--- config.mk ---
export PLATFORM = asap7
export DESIGN_NAME = ascii_token_parser
export DESIGN_NICKNAME = d
export VERILOG_FILES = /design/src/rtl/ascii_token_parser.sv
export SDC_FILE = /design/constraint.sdc
export NUM_CORES = 1
export LEC_CHECK = 0
export BUFFER_PORTS_ARGS = -buffer_cell BUFx4_ASAP7_75t_R
export CAP_MARGIN = 20
export CORE_MARGIN = 2.5
export CORE_UTILIZATION = 67
export CORNER = BC
export CTS_BUF_LIST = BUFx2_ASAP7_75t_R
export CTS_CLUSTER_SIZE = 40
export DETAILED_ROUTE_END_ITERATION = 10
export GPL_ROUTABILITY_DRIVEN = 0
export PLACE_DENSITY = 0.94
export SLEW_MARGIN = 25
export SYNTH_ARGS = -nofsm -noshare
export SYNTH_HDL_FRONTEND = slang
export SYNTH_SLANG_ARGS = --single-unit
--- constraint.sdc ---
# times in ps, capacitances in fF
create_clock -name clk -period 840 [get_ports clk]
set_input_delay 126 -clock clk [delete_from_list [all_inputs] [get_ports clk]]
set_output_delay 126 -clock clk [all_outputs]
set_load 1 [all_outputs]
--- src/rtl/ascii_token_parser.sv ---
// ascii_token_parser
//   Turns a stream of ASCII characters into calculator tokens. Decimal digits
//   are accumulated into an operand. Operator, '=' and 'c' characters each
//   emit one registered token. Backspace removes the last digit. Overflow
//   leaves the parser in a sticky error state, and only 'c' clears it.
//
// Ports
//   clk        : rising-edge clock
//   rst        : synchronous active-high reset
//   in_valid   : in_char is valid this cycle (one character per cycle)
//   in_char    : ASCII code
//   out_valid  : one-cycle token pulse
//   out_num    : operand value (0 for pure commands), held until next token
//   out_mode   : 0 none, 1 '+', 2 '-', 3 '*', 4 '/', 5 's', 6 '=', 7 'c'
//   out_status : 00 ok, 01 overflow, 10 invalid char, 11 operator without operand
//   print_en   : one-cycle pulse together with an '=' token
module ascii_token_parser #(
    parameter int NUM_W      = 10,
    parameter int MAX_DIGITS = 4
) (
    input  logic             clk,
    input  logic             rst,
    input  logic             in_valid,
    input  logic [7:0]       in_char,
    output logic             out_valid,
    output logic [NUM_W-1:0] out_num,
    output logic [2:0]       out_mode,
    output logic [1:0]       out_status,
    output logic             print_en
);

    localparam int CNT_W  = $clog2(MAX_DIGITS + 1);
    // acc*10+9 always fits in four extra bits, so the candidate never wraps.
    localparam int CAND_W = NUM_W + 4;

    localparam logic [7:0] CH_PLUS  = 8'h2B;
    localparam logic [7:0] CH_MINUS = 8'h2D;
    localparam logic [7:0] CH_MUL   = 8'h2A;
    localparam logic [7:0] CH_DIV   = 8'h2F;
    localparam logic [7:0] CH_S     = 8'h73;
    localparam logic [7:0] CH_EQ    = 8'h3D;
    localparam logic [7:0] CH_C     = 8'h63;
    localparam logic [7:0] CH_BS    = 8'h08;
    localparam logic [7:0] CH_0     = 8'h30;
    localparam logic [7:0] CH_9     = 8'h39;

    localparam logic [1:0] ST_OK    = 2'b00;
    localparam logic [1:0] ST_OVF   = 2'b01;
    localparam logic [1:0] ST_INV   = 2'b10;
    localparam logic [1:0] ST_SYN   = 2'b11;

    typedef enum logic [1:0] {IDLE, NUM, ERR} state_t;

    state_t            state, state_nxt;
    logic [NUM_W-1:0]  acc, acc_nxt;
    logic [CNT_W-1:0]  cnt, cnt_nxt;

    logic              tok_vld;
    logic              tok_print;
    logic [NUM_W-1:0]  tok_num;
    logic [2:0]        tok_mode;
    logic [1:0]        tok_status;

    logic              is_digit;
    logic              is_op;
    logic [2:0]        op_mode;
    logic [CAND_W-1:0] cand;
    logic              overflow;

    // Character decode and overflow candidate
    always_comb begin
        is_digit = (in_char >= CH_0) && (in_char <= CH_9);
        is_op    = 1'b1;
        op_mode  = 3'd0;
        case (in_char)
            CH_PLUS:  op_mode = 3'd1;
            CH_MINUS: op_mode = 3'd2;
            CH_MUL:   op_mode = 3'd3;
            CH_DIV:   op_mode = 3'd4;
            CH_S:     op_mode = 3'd5;
            default:  is_op   = 1'b0;
        endcase
        // The low nibble of an ASCII digit is its value.
        cand     = {4'd0, acc} * CAND_W'(10) + {{NUM_W{1'b0}}, in_char[3:0]};
        overflow = (cnt == CNT_W'(MAX_DIGITS)) || (cand[CAND_W-1:NUM_W] != '0);
    end

    // Next-state and token generation
    always_comb begin
        state_nxt  = state;
        acc_nxt    = acc;
        cnt_nxt    = cnt;
        tok_vld    = 1'b0;
        tok_print  = 1'b0;
        tok_num    = '0;
        tok_mode   = 3'd0;
        tok_status = ST_OK;

        if (in_valid) begin
            if (in_char == CH_C) begin
                tok_vld   = 1'b1;
                tok_mode  = 3'd7;
                acc_nxt   = '0;
                cnt_nxt   = '0;
                state_nxt = IDLE;
            end else if (state != ERR) begin
                if (is_digit) begin
                    if (overflow) begin
                        // acc is left untouched; ERR holds until 'c'.
                        tok_vld    = 1'b1;
                        tok_status = ST_OVF;
                        state_nxt  = ERR;
                    end else begin
                        acc_nxt   = cand[NUM_W-1:0];
                        cnt_nxt   = cnt + 1'b1;
                        state_nxt = NUM;
                    end
                end else if (is_op) begin
                    tok_vld  = 1'b1;
                    tok_mode = op_mode;
                    if (state == NUM) begin
                        tok_num   = acc;
                        acc_nxt   = '0;
                        cnt_nxt   = '0;
                        state_nxt = IDLE;
                    end else begin
                        tok_status = ST_SYN;
                    end
                end else if (in_char == CH_EQ) begin
                    tok_vld   = 1'b1;
                    tok_mode  = 3'd6;
                    tok_print = 1'b1;
                    if (state == NUM) begin
                        tok_num   = acc;
                        acc_nxt   = '0;
                        cnt_nxt   = '0;
                        state_nxt = IDLE;
                    end
                end else if (in_char == CH_BS) begin
                    if (state == NUM) begin
                        acc_nxt = acc / NUM_W'(10);
                        cnt_nxt = cnt - 1'b1;
                        if (cnt == CNT_W'(1)) begin
                            state_nxt = IDLE;
                        end
                    end
                end else begin
                    tok_vld    = 1'b1;
                    tok_status = ST_INV;
                end
            end
        end
    end

    always_ff @(posedge clk) begin
        if (rst) begin
            state      <= IDLE;
            acc        <= '0;
            cnt        <= '0;
            out_valid  <= 1'b0;
            print_en   <= 1'b0;
            out_num    <= '0;
            out_mode   <= 3'd0;
            out_status <= ST_OK;
        end else begin
            state     <= state_nxt;
            acc       <= acc_nxt;
            cnt       <= cnt_nxt;
            out_valid <= tok_vld;
            print_en  <= tok_print;
            // Token fields hold their value between tokens.
            if (tok_vld) begin
                out_num    <= tok_num;
                out_mode   <= tok_mode;
                out_status <= tok_status;
            end
        end
    end

endmodule

==> results of run 1 <==
-- worst max-delay path by stage --
stage | startpoint | end | cells after the start
floorplan | in_char[1] | acc[4]$_SDFFE_PP0P_ | 15
global route | acc[3]$_SDFFE_PP0P_ | acc[4]$_SDFFE_PP0P_ | 14
CTS | acc[3]$_SDFFE_PP0P_ | acc[7]$_SDFFE_PP0P_ | 14
detailed placement | in_char[1] | acc[7]$_SDFFE_PP0P_ | 14
finish | acc[3]$_SDFFE_PP0P_ | acc[5]$_SDFFE_PP0P_ | 14
global placement | in_char[1] | acc[5]$_SDFFE_PP0P_ | 14
-- Yosys cell counts (2+ instances only) --
cell	instances
AND2x2	24
AND3x1	21
AND4x1	9
AO21x1	23
AO221x1	2
AO22x1	5
AO32x1	8
AOI211x1	2
AOI21x1	8
BUFx2	22
BUFx3	7
BUFx6f	3
DFFHQNx1	32
FAx1	5
INVx1	46
MAJx2	3
NAND2x1	22
NAND3x1	3
NOR2x1	11
OA211x2	8
OA21x2	19
OA31x2	2
OA33x2	2
OAI21x1	11
OAI22x1	19
OR2x2	17
OR3x1	17
OR4x1	10
OR5x1	3
XNOR2x1	2
XNOR2x2	13
XOR2x2	7
-- through the flow --
step                hold WS, ps  std cells  power [mW]  setup slack, ps  cell area [um^2]
global placement           35.3        445      0.0732              384              47.0
detailed placement         35.9        445      0.0734              376              47.0
finish                     36.4        453       0.103              385              47.6
global route               37.7        453       0.105              373              47.6
floorplan                  34.4        392      0.0709              408              45.2
CTS                        36.5        453       0.103              390              47.6
-- power groups by stage --
stage                     combinational (mW)  clock [mW]  sequential [mW]
after floorplan                       0.0106           0           0.0603
final                                 0.0132      0.0322           0.0580
after CTS                             0.0131      0.0319           0.0580
after global placement                0.0129           0           0.0603
after detailed placement              0.0131           0           0.0603
after global routing                  0.0137      0.0337           0.0581
-- cell families (layout without fill, tap and decap cells) --
logic type	count (synthesis)	in the layout	synth area share (%)
buf+inv	78	81	10.3
simple gates	140	140	28.6
xor+xnor	22	22	7.87
fa+ha+maj	8	8	3.13
flops	32	32	20.6
compound gates	112	112	29.5
-- registers in the layout (all words and copies together), names as in the netlist --
signal and cells:
cnt 3, out_num 10, acc 10, print_en 1
out_mode 3, out_valid 1, state 2, out_status 2
-- critical path, delay by kind of cell (launching register included) --
| kind | cells | cell delay [ps] |
|---|---|---|
| simple gates | 4 | 103 |
| fa+ha+maj | 3 | 112 |
| compound gates | 3 | 88 |
| flops | 1 | 77 |
| xor+xnor | 1 | 27 |
| buf+inv | 3 | 35 |
-- metal layers --
metal	up-vias	part of all wire (%)	global-route usage, %	wire length (um)
M2	1915	36	15.2	333
M5	0	1.4	0.707	13
M7	-	0	0	0
M3	308	50	12.5	466
M6	0	0	0	0
M1	1363	-	-	-
M4	26	13	1.77	124
-- layout make-up --
| cell class | instances | area (um^2) | share of cell area (%) |
|---|---|---|---|
| clock buffer | 5 | 0.365 | 0.766 |
| sequential | 32 | 9.33 | 19.6 |
| tap | 58 | 1.69 | 3.55 |
| clock inverter | 3 | 0.219 | 0.459 |
| timing repair buffer | 27 | 2.76 | 5.79 |
| multi-input combinational | 282 | 31.2 | 65.6 |
| inverter | 46 | 2.01 | 4.23 |
==> metrics.yaml, run 1 <==
setup_path:
  cp_max_fo: 13
  worst_r2r_path_depth: 14
  r2r-end: "acc[5]$_SDFFE_PP0P_"
  cp_cell_sequence: "XNOR2x1 > OR2x2 > INVx1 > FAx1 > INVx1 > FAx1 > FAx1 > INVx1 > OR4x1 > OR4x1 > OA211x2 > OA21x2 > OAI22x1 > AND2x2"
  crit_path_max_incr_delay_ps: 77
  start_kind: "flop"
  cp-end-kind: "flop"
  r2r_slack_ps: 385
  crit_type: "reg -> reg"
  slowest_stage: "DFFHQNx1"
  arrival_ps: 487
  r2r-start: "acc[3]$_SDFFE_PP0P_"
  required_ps: 872
synth:
  synth_cells: 392
  async_flop_share_pct: 0
  syn_area_um2: 45.2
  syn-num-nets: 408
  synth_top_area_cell: "DFFHQNx1"
  syn_avg_cell_area_um2: 0.115
  synth_cell_types: 38
  yosysWarnings: 1
  ys_top_cells_by_area: "DFFHQNx1, OAI22x1, AND2x2, XNOR2x2, AO21x1"
  ys_ff_latch: 32
  yosysSeqAreaShare_pct: 20.6
  synth_top_area_share_pct: 20.6
  synth-main-ff-cell: "DFFHQNx1"
pwr:
  pwr-share-clk_pct: 31.1
  vdd_ir_drop_max_mv: 0.786
  power_leakage_nw: 33.4
  p_int_uw: 73.4
  swShare_pct: 29.0
  seq_power_share_pct: 56.1
  p_switching_uw: 29.9
  power_frac_comb_pct: 12.7
  power_density_mw_per_mm2: 2170
finish:
  fin_nets: 410
  diodes: 0
  layout_commonest_cell: "INVx1"
  final_cell_mix: "INVx1, DFFHQNx1, BUFx4, AND2x2, AO21x1"
  area_growth_pct: 5.26
  final_core_util_pct: 74.6
  fill_cells: 317
  drive_gt1_share_pct: 33.9
timing:
  slew_violations: 0
  finalSetupViolations: 0
  hold_viol: 0
  fmax_mhz: 2200
  fin_crit_ps: 455
  tns_ps: 0
  rsz0062_at_grt: "false"
  relSlewSlack_pct: 55.3
  worstMarginPinSlew_ps: 143
  final.setup_skew_ps: 4.12
  fin_crit_sh_pct: 54.1
route:
  drt_iter0_drc: 147
  wirelength_um: 938
  num_vias: 3612
  drc_errors: 0
  ant_nets: 0
  wire_per_inst_um: 2.07
  vias_per_cell: 7.97
  dr.pass1.iters: 4
grt:
  grt_max_degree: 24
  grt_pass1_vias: 3169
  overflow: 0
  grt_usage_pct: 6.29
  grt_pass1_wl_um: 1530
min_path:
  whs_path_depth: 1
  min_to: "out_num[5]$_SDFFE_PP0P_"
  min_from: "out_num[5]$_SDFFE_PP0P_"
  hp-class: "reg -> reg"
cts:
  cts_root_buf: "BUFx2"
  numCtsBuffers: 5
  cts_tree: "done"
  cts-htree-levels: 2
  cts_repair_resize_count: 0
  clk_latency_ps: 40
  clockBufferDepth: 2
  postCtsSetupRepairBufs: 0
  clock-sinks: 32
  clk_pin_slew_worst_paths_ps: 24
  hold_buffers: 0
floorplan:
  die_y_um: 13.2
  boundaryPins: 28
  rows: 29
  core_um2: 63.8
  start_util_pct: 70.8
  die_w_um: 13.2
  dieArea_um2: 175
run_status:
  status: "complete, no violations"
place:
  place_hpwl_um: 712
  portBuffers: 27
run:
  max_cap_viol_count: 0
No activity file was read; power rests on OpenSTA's default activity.
==> inputs of run 2 (changes only) <==
--- a/config.mk
+++ b/config.mk
@@ -8,13 +8,13 @@
 export BUFFER_PORTS_ARGS = -buffer_cell BUFx4_ASAP7_75t_R
 export CAP_MARGIN = 20
 export CORE_MARGIN = 2.5
-export CORE_UTILIZATION = 67
+export CORE_UTILIZATION = 62
 export CORNER = BC
 export CTS_BUF_LIST = BUFx2_ASAP7_75t_R
 export CTS_CLUSTER_SIZE = 40
 export DETAILED_ROUTE_END_ITERATION = 10
 export GPL_ROUTABILITY_DRIVEN = 0
-export PLACE_DENSITY = 0.94
+export PLACE_DENSITY = 0.89
 export SLEW_MARGIN = 25
 export SYNTH_ARGS = -nofsm -noshare
 export SYNTH_HDL_FRONTEND = slang
==> constraint.sdc (replaced) <==
# times in ps, capacitances in fF
create_clock -name clk -period 420 [get_ports clk]
set_input_delay 63 -clock clk [delete_from_list [all_inputs] [get_ports clk]]
set_output_delay 63 -clock clk [all_outputs]
set_load 1 [all_outputs]
==> metrics.yaml, run 2 (synthesized netlist as in run 1, its figures left out) <==
run_status:
  status: "complete, no violations"
run:
  max_cap_viol_count: 0  # unchanged
timing:
  finalSetupViolations: 0  # unchanged
  fin_crit_sh_pct: 96.8  # +43 points
  final.setup_skew_ps: 4.59  # +0.471 ps
  rsz0062_at_grt: "false"
  worstMarginPinSlew_ps: 117  # -25.7 ps
  hold_viol: 0  # unchanged
  fin_crit_ps: 406  # -48.4 ps
  fmax_mhz: 2460  # +12%
  slew_violations: 0  # unchanged
  tns_ps: 0  # unchanged
  fin_hold_ws_ps: 34.9  # -1.48 ps
  relSlewSlack_pct: 63.3  # +8.0 points
finish:
  largestRegisters: "acc: 10 flops, out_num: 10 flops"
  final_cell_mix: "INVx1, DFFHQNx1, BUFx4, AND2x2, AO21x1"
  diodes: 0  # unchanged
  area_growth_pct: 8.16
  fin_nets: 424  # +3.4%
  layout_commonest_cell: "INVx1"
  instances_no_fill: 469  # +3.5%
  drive_gt1_share_pct: 36.4  # +2.5 points
min_path:
  hp-class: "in -> reg"
  min_from: "rst"
grt:
  grt_usage_pct: 6.29  # -0.0068 points
  grt_pass1_wl_um: 1550  # +1.3%
  overflow: 0  # unchanged
  grt_max_degree: 23  # -4.2%
  grt_pass1_vias: 3261  # +2.9%
setup_path:
  crit_start: "acc[1]$_SDFFE_PP0P_"
  cp_max_fo: 10  # -3
  crit_type: "reg -> reg"
  slowest_stage: "AO21x1"
  cp_cell_sequence: "XNOR2x1 > OR2x2 > INVx1 > FAx1 > INVx1 > FAx1 > FAx1 > AO32x1 > OA211x2 > OR2x2 > OAI22x1 > OA21x2 > NAND2x1 > AO21x1 > OAI22x1"
  r2r-end: "out_num[5]$_SDFFE_PP0P_"
  start_kind: "flop"
  crit_path_max_incr_delay_ps: 49  # -28 ps
  worst_r2r_path_depth: 15  # +1
  crit_end: "out_num[5]$_SDFFE_PP0P_"
  critPathMostFrequentCell: "FAx1"
  cp-end-kind: "flop"
  arrival_ps: 432  # -54 ps
  r2r_slack_ps: 14  # -372 ps
  required_ps: 446  # -426 ps
  r2r-start: "acc[1]$_SDFFE_PP0P_"
floorplan:
  die_w_um: 13.5  # +2.5%
  boundaryPins: 28  # unchanged
  dieArea_um2: 183  # +5.0%
  start_util_pct: 65.9  # -5.0 points
  rows: 30  # +3.4%
  die_y_um: 13.5  # +2.5%
  core_um2: 68.7  # +7.6%
route:
  wire_per_inst_um: 2.06  # -0.32%
  drt_iter0_drc: 126  # -14%
  num_vias: 3692  # +2.2%
  dr.pass1.iters: 4  # unchanged
  vias_per_cell: 7.87  # -1.3%
  drc_errors: 0  # unchanged
  ant_nets: 0  # unchanged
  wirelength_um: 968  # +3.2%
cts:
  cts-htree-levels: 2  # unchanged
  clockBufferDepth: 2  # unchanged
  clk_pin_slew_worst_paths_ps: 27  # +3 ps
  hold_buffers: 0  # unchanged
  clock-sinks: 32  # unchanged
  clk_latency_ps: 40  # about the same
  numCtsBuffers: 5  # unchanged
  cts_tree: "done"
  cts_root_buf: "BUFx2"
pwr:
  power_density_mw_per_mm2: 4180  # +92%
  vdd_ir_drop_max_mv: 1.23  # +56%
  power_leakage_nw: 35.4  # +6.2%
place:
  dp_cells: 456  # +2.5%
  portBuffers: 27  # unchanged
  place_hpwl_um: 725  # +1.8%
==> run 2: cell types whose count changed in the layout (fill, tap and decap cells not counted) <==
| cell | before | now |
|---|---|---|
| BUFx3 | 0 | 13 |
| BUFx6f | 0 | 1 |
| DFFHQNx1 | 32 | 31 |
| DFFHQNx2 | 0 | 1 |
| INVx2 | 2 | 3 |
| INVx5 | 1 | 0 |
==> run 2: critical path, delay by kind of cell (launching register included) <==
family	cells	cell delay, ps
compound gates	6	166
xor+xnor	1	23
fa+ha+maj	3	81
buf+inv	2	21
flops	1	47
simple gates	3	48
==> run 2: layer usage <==
layer,GRT usage [%],vias to the layer above,wire length (um)
M7,0,-,0
M6,0,0,0
M5,1.25,0,21
M4,2.17,31,144
M3,12.4,323,474
M2,14.5,1948,327
M1,-,1390,-
==> run 2: how the worst min path moves through the flow <==
stage / end / slack (ps) / cells after the start
2_1_floorplan: out_num[0]$_SDFFE_PP0P_ / 34 / 1
3_3_place_gp: out_num[1]$_SDFFE_PP0P_ / 35 / 1
3_5_place_dp: out_num[0]$_SDFFE_PP0P_ / 36 / 1
4_1_cts: state[0]$_SDFFE_PP0P_ / 36 / 2
5_1_grt: state[0]$_SDFFE_PP0P_ / 36 / 2
6_report: state[0]$_SDFFE_PP0P_ / 35 / 2
==> run 2: final cells by class <==
cell class	count	area [um^2]
clock buffer	5	0.365
clock inverter	3	0.175
fill	330	19.8
inverter	46	2.01
multi-input combinational	282	31.2
timing repair buffer	41	4.04
sequential	32	9.35
tap	60	1.75
==> run 2: power by group <==
group          internal [mW]  switching (mW)
clock                 0.0184          0.0431
sequential             0.115        0.000728
combinational         0.0123          0.0147
==> run 2: per-stage QoR <==
stage	setup slack, ps	power, mW	util, %	instance area (um^2)
global route	0.140	0.208	71.2	48.9
CTS	10.6	0.203	70.5	48.4
global placement	15.5	0.147	69.7	47.9
detailed placement	7.84	0.147	69.7	47.9
finish	13.6	0.204	71.2	48.9
floorplan	20.0	0.142	-	45.2
==> run 2: what timing repair did <==
action                     4_1_cts  5_1_grt
setup buffers                    0        5
setup endpoints to repair        0       17
resized for setup                0        1
hold endpoints to repair         0        0
==> inputs of run 3 (changes only) <==
--- a/config.mk
+++ b/config.mk
@@ -14,7 +14,7 @@
 export CTS_CLUSTER_SIZE = 40
 export DETAILED_ROUTE_END_ITERATION = 10
 export GPL_ROUTABILITY_DRIVEN = 0
-export PLACE_DENSITY = 0.89
+export PLACE_DENSITY = 0.84
 export SLEW_MARGIN = 25
 export SYNTH_ARGS = -nofsm -noshare
 export SYNTH_HDL_FRONTEND = slang
==> metrics.yaml, run 3 (synthesized netlist as in run 1, its figures left out) <==
run_status:
  status: "complete, no violations"
timing:
  slew_violations: 0  # unchanged
  rsz0062_at_grt: "false"
  fin_crit_sh_pct: 97.0  # +0.29 points
  finalSetupViolations: 0  # unchanged
  relSlewSlack_pct: 63.9  # +0.56 points
  fin_ws_ps: 12.4  # -1.22 ps
  fmax_mhz: 2450  # -0.30%
  fin_crit_ps: 408  # +1.22 ps
  tns_ps: 0  # unchanged
  hold_viol: 0  # unchanged
  final.setup_skew_ps: 3.92  # -0.672 ps
  worstMarginPinSlew_ps: 116  # -1.80 ps
setup_path:
  crit_path_max_incr_delay_ps: 61  # +12 ps
  cp.depth: 15  # unchanged
  crit_start: "acc[1]$_SDFFE_PP0P_"
  cp-end-kind: "flop"
  r2r-start: "acc[1]$_SDFFE_PP0P_"
  slowest_stage: "FAx1"
  worst_r2r_path_depth: 15  # unchanged
  cp_max_fo: 7  # -3
  start_kind: "flop"
  arrival_ps: 436  # +3 ps
  cp_cell_sequence: "XNOR2x1 > OR2x2 > INVx1 > FAx1 > INVx1 > FAx1 > FAx1 > INVx1 > OR4x1 > OR4x1 > OA211x2 > BUFx3 > OR2x2 > OA21x2 > AOI211x1"
  crit_family: "adder cells"
  crit_type: "reg -> reg"
  required_ps: 448  # +2 ps
  critPathBufInv: 4  # +2
floorplan:
  boundaryPins: 28  # unchanged
  dieArea_um2: 183  # unchanged
  die_w_um: 13.5  # unchanged
  rows: 30  # unchanged
  core_um2: 68.7  # unchanged
  start_util_pct: 65.9  # unchanged
  die_y_um: 13.5  # unchanged
cts:
  clk_pin_slew_worst_paths_ps: 25  # -2 ps
  clk_latency_ps: 39  # about the same
  cts-htree-levels: 2  # unchanged
  clock-sinks: 32  # unchanged
  numCtsBuffers: 5  # unchanged
  clockBufferDepth: 2  # unchanged
  postCtsSetupRepairBufs: 0  # unchanged
  cts_tree: "done"
  cts_repair_resize_count: 0  # unchanged
  hold_buffers: 0  # unchanged
  cts_root_buf: "BUFx2"
pwr:
  power_leakage_nw: 34.9  # -1.7%
  vdd_ir_drop_max_mv: 1.18  # -4.4%
  power_density_mw_per_mm2: 4210  # +0.72%
place:
  post_dp_cell_area_um2: 48.0  # +0.18%
  place_ws_ps: 17.6  # +9.80 ps
  place_hpwl_um: 739  # +2.0%
  portBuffers: 27  # unchanged
route:
  drc_errors: 0  # unchanged
  num_vias: 3595  # -2.6%
  wirelength_um: 949  # -2.0%
  ant_nets: 0  # unchanged
  drt_iter0_drc: 119  # -5.6%
  dr.pass1.iters: 4  # unchanged
  vias_per_cell: 7.73  # -1.8%
  wire_per_inst_um: 2.04  # -1.1%
finish:
  final_core_util_pct: 70.6  # -0.59 points
  final_cell_mix: "INVx1, DFFHQNx1, BUFx4, AND2x2, AO21x1"
  diodes: 0  # unchanged
  drive_gt1_share_pct: 35.6  # -0.87 points
  fin_nets: 420  # -0.94%
  area_growth_pct: 7.25
  layout_commonest_cell: "INVx1"
  final_area_um2: 48.5  # -0.83%
  largestRegisters: "acc: 10 flops, out_num: 10 flops"
grt:
  overflow: 0  # unchanged
  use_m3_pct: 12.1  # -0.33 points
  grt_max_degree: 23  # unchanged
  grt-busiest-layer: "M2"
  m2_usage_pct: 15.3  # +0.88 points
  grt_pass1_wl_um: 1560  # +0.71%
  m4_usage_pct: 2.06  # -0.11 points
  grt_pass1_vias: 3212  # -1.5%
  grt_usage_pct: 6.31  # +0.025 points
min_path:
  min_from: "rst"
  hp-class: "in -> reg"
  whs_path_depth: 2  # unchanged
run:
  max_cap_viol_count: 0  # unchanged
[run 3: cell types whose count changed in the layout (fill, tap and decap cells not counted), sizes merged]
cell	delta
BUF	-4
[run 3: per-layer routing]
| metal | part of all wire (%) | vias up | wire length [um] |
|---|---|---|---|
| M1 | - | 1384 | - |
| M2 | 38 | 1918 | 364 |
| M3 | 47 | 273 | 448 |
| M4 | 13 | 18 | 121 |
| M5 | 1.4 | 2 | 13 |
| M6 | 0 | 0 | 0 |
| M7 | 0 | - | 0 |
[run 3: final timing paths]
kind / endpoint / slack (ps)
max reg2reg: acc[0]$_SDFFE_PP0P_ / 12
max: acc[0]$_SDFFE_PP0P_ / 12
min reg2reg: out_num[2]$_SDFFE_PP0P_ / 36
min: state[1]$_SDFFE_PP0P_ / 36
[run 3: area by class of cell]
| type | count | area [um^2] |
|---|---|---|
| clock buffer | 5 | 0.365 |
| timing repair buffer | 37 | 3.63 |
| clock inverter | 3 | 0.190 |
| inverter | 46 | 2.01 |
| multi-input combinational | 282 | 31.2 |
| fill | 361 | 20.2 |
| tap | 60 | 1.75 |
| sequential | 32 | 9.33 |
[run 3: power by group]
group	switching, mW	internal (mW)	total (mW)	leakage, nW
combinational	0.0145	0.0120	0.0266	29.3
sequential	0.000718	0.115	0.116	5.27
clock	0.0428	0.0189	0.0617	0.332
[run 3: metrics by stage]
step | cells | total power, mW | hold WS [ps]
4_1_cts | 465 | 0.204 | 36.1
3_3_place_gp | 457 | 0.147 | 35.3
3_5_place_dp | 457 | 0.147 | 35.5
5_1_grt | 465 | 0.209 | 34.8
2_1_floorplan | 392 | 0.142 | 34.4
6_report | 465 | 0.204 | 36.0
